==> config.mk <==
export PLATFORM = ihp-sg13g2
export DESIGN_NAME = memory_access_unit
export DESIGN_NICKNAME = d
export VERILOG_FILES = /design/src/rtl/memory_access_unit.sv
export SDC_FILE = /design/constraint.sdc
export NUM_CORES = 1
export LEC_CHECK = 0
export ABC_AREA = 1
export BUFFER_PORTS_ARGS = -buffer_cell sg13g2_buf_2
export CELL_PAD_IN_SITES_DETAIL_PLACEMENT = 1
export CELL_PAD_IN_SITES_GLOBAL_PLACEMENT = 1
export CORE_ASPECT_RATIO = 0.75
export CORE_MARGIN = 30
export CORE_UTILIZATION = 39
export CTS_CLUSTER_SIZE = 8
export DETAILED_ROUTE_END_ITERATION = 16
export PLACE_DENSITY = 0.93
export SYNTH_ARGS = -nofsm -noshare
export SYNTH_HDL_FRONTEND = slang
export SYNTH_SLANG_ARGS = --single-unit
==> constraint.sdc <==
create_clock -name clk -period 6.3 [get_ports clk]
set_clock_uncertainty 0.2 [all_clocks]
set_input_delay 1.26 -clock clk [delete_from_list [all_inputs] [get_ports clk]]
set_output_delay 1.26 -clock clk [all_outputs]
set_load 0.005 [all_outputs]
==> src/rtl/memory_access_unit.sv <==
// memory_access_unit: registers execute-stage fields for write-back and runs one load/store over a req/ack handshake.
// Optional MEM_TIMEOUT_EN aborts an unacknowledged access after TIMEOUT_CYCLES cycles in WAIT.
module memory_access_unit #(
    parameter int TIMEOUT_CYCLES = 16
) (
    input  logic        clk,
    input  logic        reset,
    input  logic        in_valid,
    input  logic [31:0] pc,
    input  logic [31:0] instr,
    input  logic [31:0] aluResult,
    input  logic [31:0] op2,
    input  logic [3:0]  rd,
    input  logic [3:0]  ra,
    input  logic        isLd,
    input  logic        isSt,
    input  logic        isWb,
    input  logic        isCall,
    output logic        stall,
    output logic        mem_req,
    output logic        mem_we,
    output logic [31:0] mem_addr,
    output logic [31:0] mem_wdata,
    input  logic [31:0] mem_rdata,
    input  logic        mem_ack,
    output logic        out_valid,
    output logic [31:0] pc_o,
    output logic [31:0] instr_o,
    output logic [31:0] aluResult_o,
    output logic [31:0] ldResult,
    output logic [3:0]  rd_o,
    output logic [3:0]  ra_o,
    output logic        isLd_o,
    output logic        isWb_o,
    output logic        isCall_o,
    output logic        mem_err
);
    typedef enum logic {IDLE, WAIT} state_t;
    state_t      state_q, state_d;
    logic        mem_req_q, mem_req_d, mem_we_q, mem_we_d, out_valid_q, out_valid_d;
    logic [31:0] mem_addr_q, mem_addr_d, mem_wdata_q, mem_wdata_d;
    logic [31:0] pc_q, pc_d, instr_q, instr_d, alu_q, alu_d, ld_q, ld_d;
    logic [3:0]  rd_q, rd_d, ra_q, ra_d;
    logic        is_ld_q, is_ld_d, is_wb_q, is_wb_d, is_call_q, is_call_d;
`ifdef MEM_TIMEOUT_EN
    logic [7:0]  cnt_q, cnt_d;
    logic        err_q, err_d;
`endif
    always_comb begin
        state_d     = state_q;
        mem_req_d   = mem_req_q;
        mem_we_d    = mem_we_q;
        mem_addr_d  = mem_addr_q;
        mem_wdata_d = mem_wdata_q;
        out_valid_d = 1'b0;
        pc_d        = pc_q;
        instr_d     = instr_q;
        alu_d       = alu_q;
        ld_d        = ld_q;
        rd_d        = rd_q;
        ra_d        = ra_q;
        is_ld_d     = is_ld_q;
        is_wb_d     = is_wb_q;
        is_call_d   = is_call_q;
`ifdef MEM_TIMEOUT_EN
        cnt_d       = cnt_q;
        err_d       = 1'b0;
`endif
        if (state_q == IDLE && in_valid) begin
            pc_d      = pc;
            instr_d   = instr;
            alu_d     = aluResult;
            rd_d      = rd;
            ra_d      = ra;
            // a combined ld+st is handled as a store, so it must not look like a load downstream
            is_ld_d   = isLd & ~isSt;
            is_wb_d   = isWb;
            is_call_d = isCall;
            if (isLd || isSt) begin
                state_d     = WAIT;
                mem_req_d   = 1'b1;
                mem_we_d    = isSt;
                mem_addr_d  = aluResult;
                mem_wdata_d = op2;
`ifdef MEM_TIMEOUT_EN
                cnt_d       = 8'd0;
`endif
            end else begin
                ld_d        = 32'd0;
                out_valid_d = 1'b1;
            end
        end else if (state_q == WAIT && mem_req_q) begin
            if (mem_ack) begin
                state_d     = IDLE;
                mem_req_d   = 1'b0;
                ld_d        = mem_we_q ? 32'd0 : mem_rdata;
                out_valid_d = 1'b1;
            end
`ifdef MEM_TIMEOUT_EN
            else if (cnt_q == 8'(TIMEOUT_CYCLES - 1)) begin
                state_d     = IDLE;
                mem_req_d   = 1'b0;
                ld_d        = 32'hDEADBEEF;
                is_wb_d     = 1'b0;
                is_call_d   = 1'b0;
                out_valid_d = 1'b1;
                err_d       = 1'b1;
            end else begin
                cnt_d       = cnt_q + 8'd1;
            end
`endif
        end
    end
    always_ff @(posedge clk or posedge reset) begin
        if (reset) begin
            state_q     <= IDLE;
            mem_req_q   <= 1'b0;
            mem_we_q    <= 1'b0;
            mem_addr_q  <= 32'd0;
            mem_wdata_q <= 32'd0;
            out_valid_q <= 1'b0;
            pc_q        <= 32'd0;
            instr_q     <= 32'd0;
            alu_q       <= 32'd0;
            ld_q        <= 32'd0;
            rd_q        <= 4'd0;
            ra_q        <= 4'd0;
            is_ld_q     <= 1'b0;
            is_wb_q     <= 1'b0;
            is_call_q   <= 1'b0;
        end else begin
            state_q     <= state_d;
            mem_req_q   <= mem_req_d;
            mem_we_q    <= mem_we_d;
            mem_addr_q  <= mem_addr_d;
            mem_wdata_q <= mem_wdata_d;
            out_valid_q <= out_valid_d;
            pc_q        <= pc_d;
            instr_q     <= instr_d;
            alu_q       <= alu_d;
            ld_q        <= ld_d;
            rd_q        <= rd_d;
            ra_q        <= ra_d;
            is_ld_q     <= is_ld_d;
            is_wb_q     <= is_wb_d;
            is_call_q   <= is_call_d;
        end
    end
`ifdef MEM_TIMEOUT_EN
    always_ff @(posedge clk or posedge reset) begin
        if (reset) begin
            cnt_q <= 8'd0;
            err_q <= 1'b0;
        end else begin
            cnt_q <= cnt_d;
            err_q <= err_d;
        end
    end
    assign mem_err = err_q;
`else
    logic unused_cfg;
    assign unused_cfg = |TIMEOUT_CYCLES;
    assign mem_err    = 1'b0;
`endif
    assign stall       = (state_q == WAIT);
    assign mem_req     = mem_req_q;
    assign mem_we      = mem_we_q;
    assign mem_addr    = mem_addr_q;
    assign mem_wdata   = mem_wdata_q;
    assign out_valid   = out_valid_q;
    assign pc_o        = pc_q;
    assign instr_o     = instr_q;
    assign aluResult_o = alu_q;
    assign ldResult    = ld_q;
    assign rd_o        = rd_q;
    assign ra_o        = ra_q;
    assign isLd_o      = is_ld_q;
    assign isWb_o      = is_wb_q;
    assign isCall_o    = is_call_q;
endmodule

==> results.toml <==
[status]
status = "finished, final reports clean"

[timing]
fin_ws_ps = 3560
slew_violations = 0
drv_fanout = 0
finalHoldViolCount = 0
min_period_over_period = 0.435
worst_pin_slew_ps = 261
tns_ps = 0
relSlewSlack = 0.896
whs_ps = 88.3
final-setup-viol-count = 0
rsz0062_at_grt = "false"
period_needed_ps = 2740
fmax_mhz = 365

[finish]
antenna_cells = 0
fin_area_um2 = 20400
final_nets = 1399
finalNonFillerCells = 1224
syn2layout_area_growth_pct = 30.8
postLayoutCoreUtil = 0.520
layout-drive-gt1-share = 0.364

[global_routing]
first_global_vias = 7576
antenna_found_initial = 0
grt_max_degree = 9
grt_pass1_wl_mm = 64.1
grt_overflow = 0
grt_use_total = 0.0841

[job]
maxCapViolCount = 0

[routing]
drtIter0Drc = 250
drtAntennaViolNets = 0
viasPerCell = 5.58
wl_per_cell_um = 36.8
wl_metal3_mm = 20.2
drtPass1Iterations = 4
vias = 6824
wl_metal4_um = 338
wirelength_mm = 45.0
drc = 0
metal2Wirelength_mm = 24.5

[clock_tree]
cts_buffer_depth = 3
cts_hold_buffers = 0
clkLatencyLatePin_ps = 290
cts_inserted_buffers = 31
clk_pin_slew_ps = 30
cts_root_buf = "buf_8"
cts-resized-gates = 0
clock_sinks = 206
htreeDepth = 2
cts_tree = "done"
post-cts-setup-buffers = 0

[power]
internal_power_mw = 4.02
p_sw_mw = 1.29
swShare = 0.242
vdd_drop_max_mv = 3.58
p_clk_frac = 0.201
pwr-share-comb = 0.252
seq_power_share = 0.546
finalPower_mw = 5.31
p_leak_nw = 1200
powerDensity_nw_per_um2 = 260

[placement]
gp_congestion = 0.623
dpl.cell_count = 1190
dp_hpwl_mm = 38.1
io_buffers = 382
dp_slack_ps = 3240
dpl_cell_area_um2 = 19000

[yosys]
synthDistinctLibCells = 20
synth_seq_cells = 206
yosysWarnings = 1
syn_nets = 940
netlist_area_um2 = 15600
syn_inst = 764
ys_seq_area_frac = 0.648
syn-mean-instance-area_um2 = 20.4

[floorplanning]
tapCellCount = 0
start_util = 0.397
dieWidth_um = 291
die_h_um = 233
die_area_um2 = 67800
io_pins = 384
core_region_area_um2 = 39200
rows = 45

[setup_path]
crit_type = "in2async"
startpoint_type = "primary input"
r2r-start = "mem_req"
cp_max_fo = 8
critPathCaptureType = "async pin"
startpoint = "reset"
crit_arrival_ps = 2650
required_ps = 6210

[min_path]
worstHoldPathType = "reg2reg"
min_from = "aluResult_o[2]"
==> critical path, stage by stage <==
cell and delay [ps]:
buf_2 60, inv_1 160, buf_1 260, buf_1 240
buf_1 180, buf_1 230, buf_1 260
==> Yosys cell counts <==
cell type  count  share of area
nor2b_1        1        0.00058
buf_4          8         0.0075
nand2_1      149          0.069
inv_2          1        0.00047
inv_1         68          0.024
a21o_1         1        0.00082
tielo          1        0.00047
nand2b_1       1        0.00058
nand3_1       32          0.019
a21oi_1       21          0.012
nor2_1        63          0.029
o21ai_1       66          0.038
nor2_2         3         0.0021
dfrbpq_1     206           0.65
nand2_2       16          0.011
buf_8         18          0.027
buf_1         11         0.0051
a21oi_2       10         0.0093
mux2_1        75          0.087
buf_2         13         0.0076
==> power groups by stage <==
stage,Combinational [mW],Sequential (mW),Clock [mW]
5_1_grt,1.48,2.95,1.13
4_1_cts,1.36,2.91,1.08
2_1_floorplan,0.590,2.89,0
6_report,1.34,2.90,1.07
3_5_place_dp,1.36,2.91,0
3_3_place_gp,1.30,2.89,0
==> per-layer routing <==
layer   track usage  part of all wire
Metal5            0                 0
Metal4      0.00132            0.0075
Metal3        0.137              0.45
Metal2        0.205              0.54
==> registers in the layout, indices dropped and copies added, names as in the netlist <==
signal       cells
aluResult_o     32
instr_o         32
ldResult        32
mem_addr        32
mem_wdata       32
pc_o            32
ra_o             4
rd_o             4
isCall_o         1
isLd_o           1
isWb_o           1
mem_req          1
mem_we           1
out_valid        1
==> area by class of cell <==
type,instances,area (um^2)
Sequential cell,206,10100
Clock inverter,1,7.26
Multi-Input combinational cell,438,4360
Clock buffer,33,1390
Inverter,69,377
Timing Repair Buffer,476,4150
Tie cell,1,7.26
Fill cell,2559,18800
==> cell usage in the layout, fill, tap and decap left out <==
master,count
dfrbpq_1,206
nand3_1,32
buf_1,94
a21oi_2,10
mux2_1,75
nor2b_1,1
a21oi_1,21
nor2_2,3
nand2b_1,1
a21o_1,1
inv_2,2
inv_1,68
o21ai_1,66
nand2_2,16
nor2_1,63
buf_8,5
buf_2,382
buf_16,28
tielo,1
nand2_1,149
==> worst paths after layout <==
path | endpoint | slack (ps) | cells after the start
min in group asynchronous | mem_addr[17] | 1130 | 2
hold reg to reg | aluResult_o[2] | 90 | 2
hold / removal | aluResult_o[2] | 90 | 2
setup / recovery | mem_wdata[26] | 3560 | 7
setup reg to reg | instr_o[27] | 4320 | 8
max in group clk | mem_addr[22] | 3620 | 9
==> logic make-up (layout without fill, tap and decap cells) <==
family	count (synthesis)	after routing	share of synthesized area
flops	206	206	0.648
simple gates	265	265	0.132
mux	75	75	0.0874
other cells	1	1	0.000466
buf+inv	119	579	0.0716
compound gates	98	98	0.0608
Note: power is estimated with default switching activity, not from simulation.
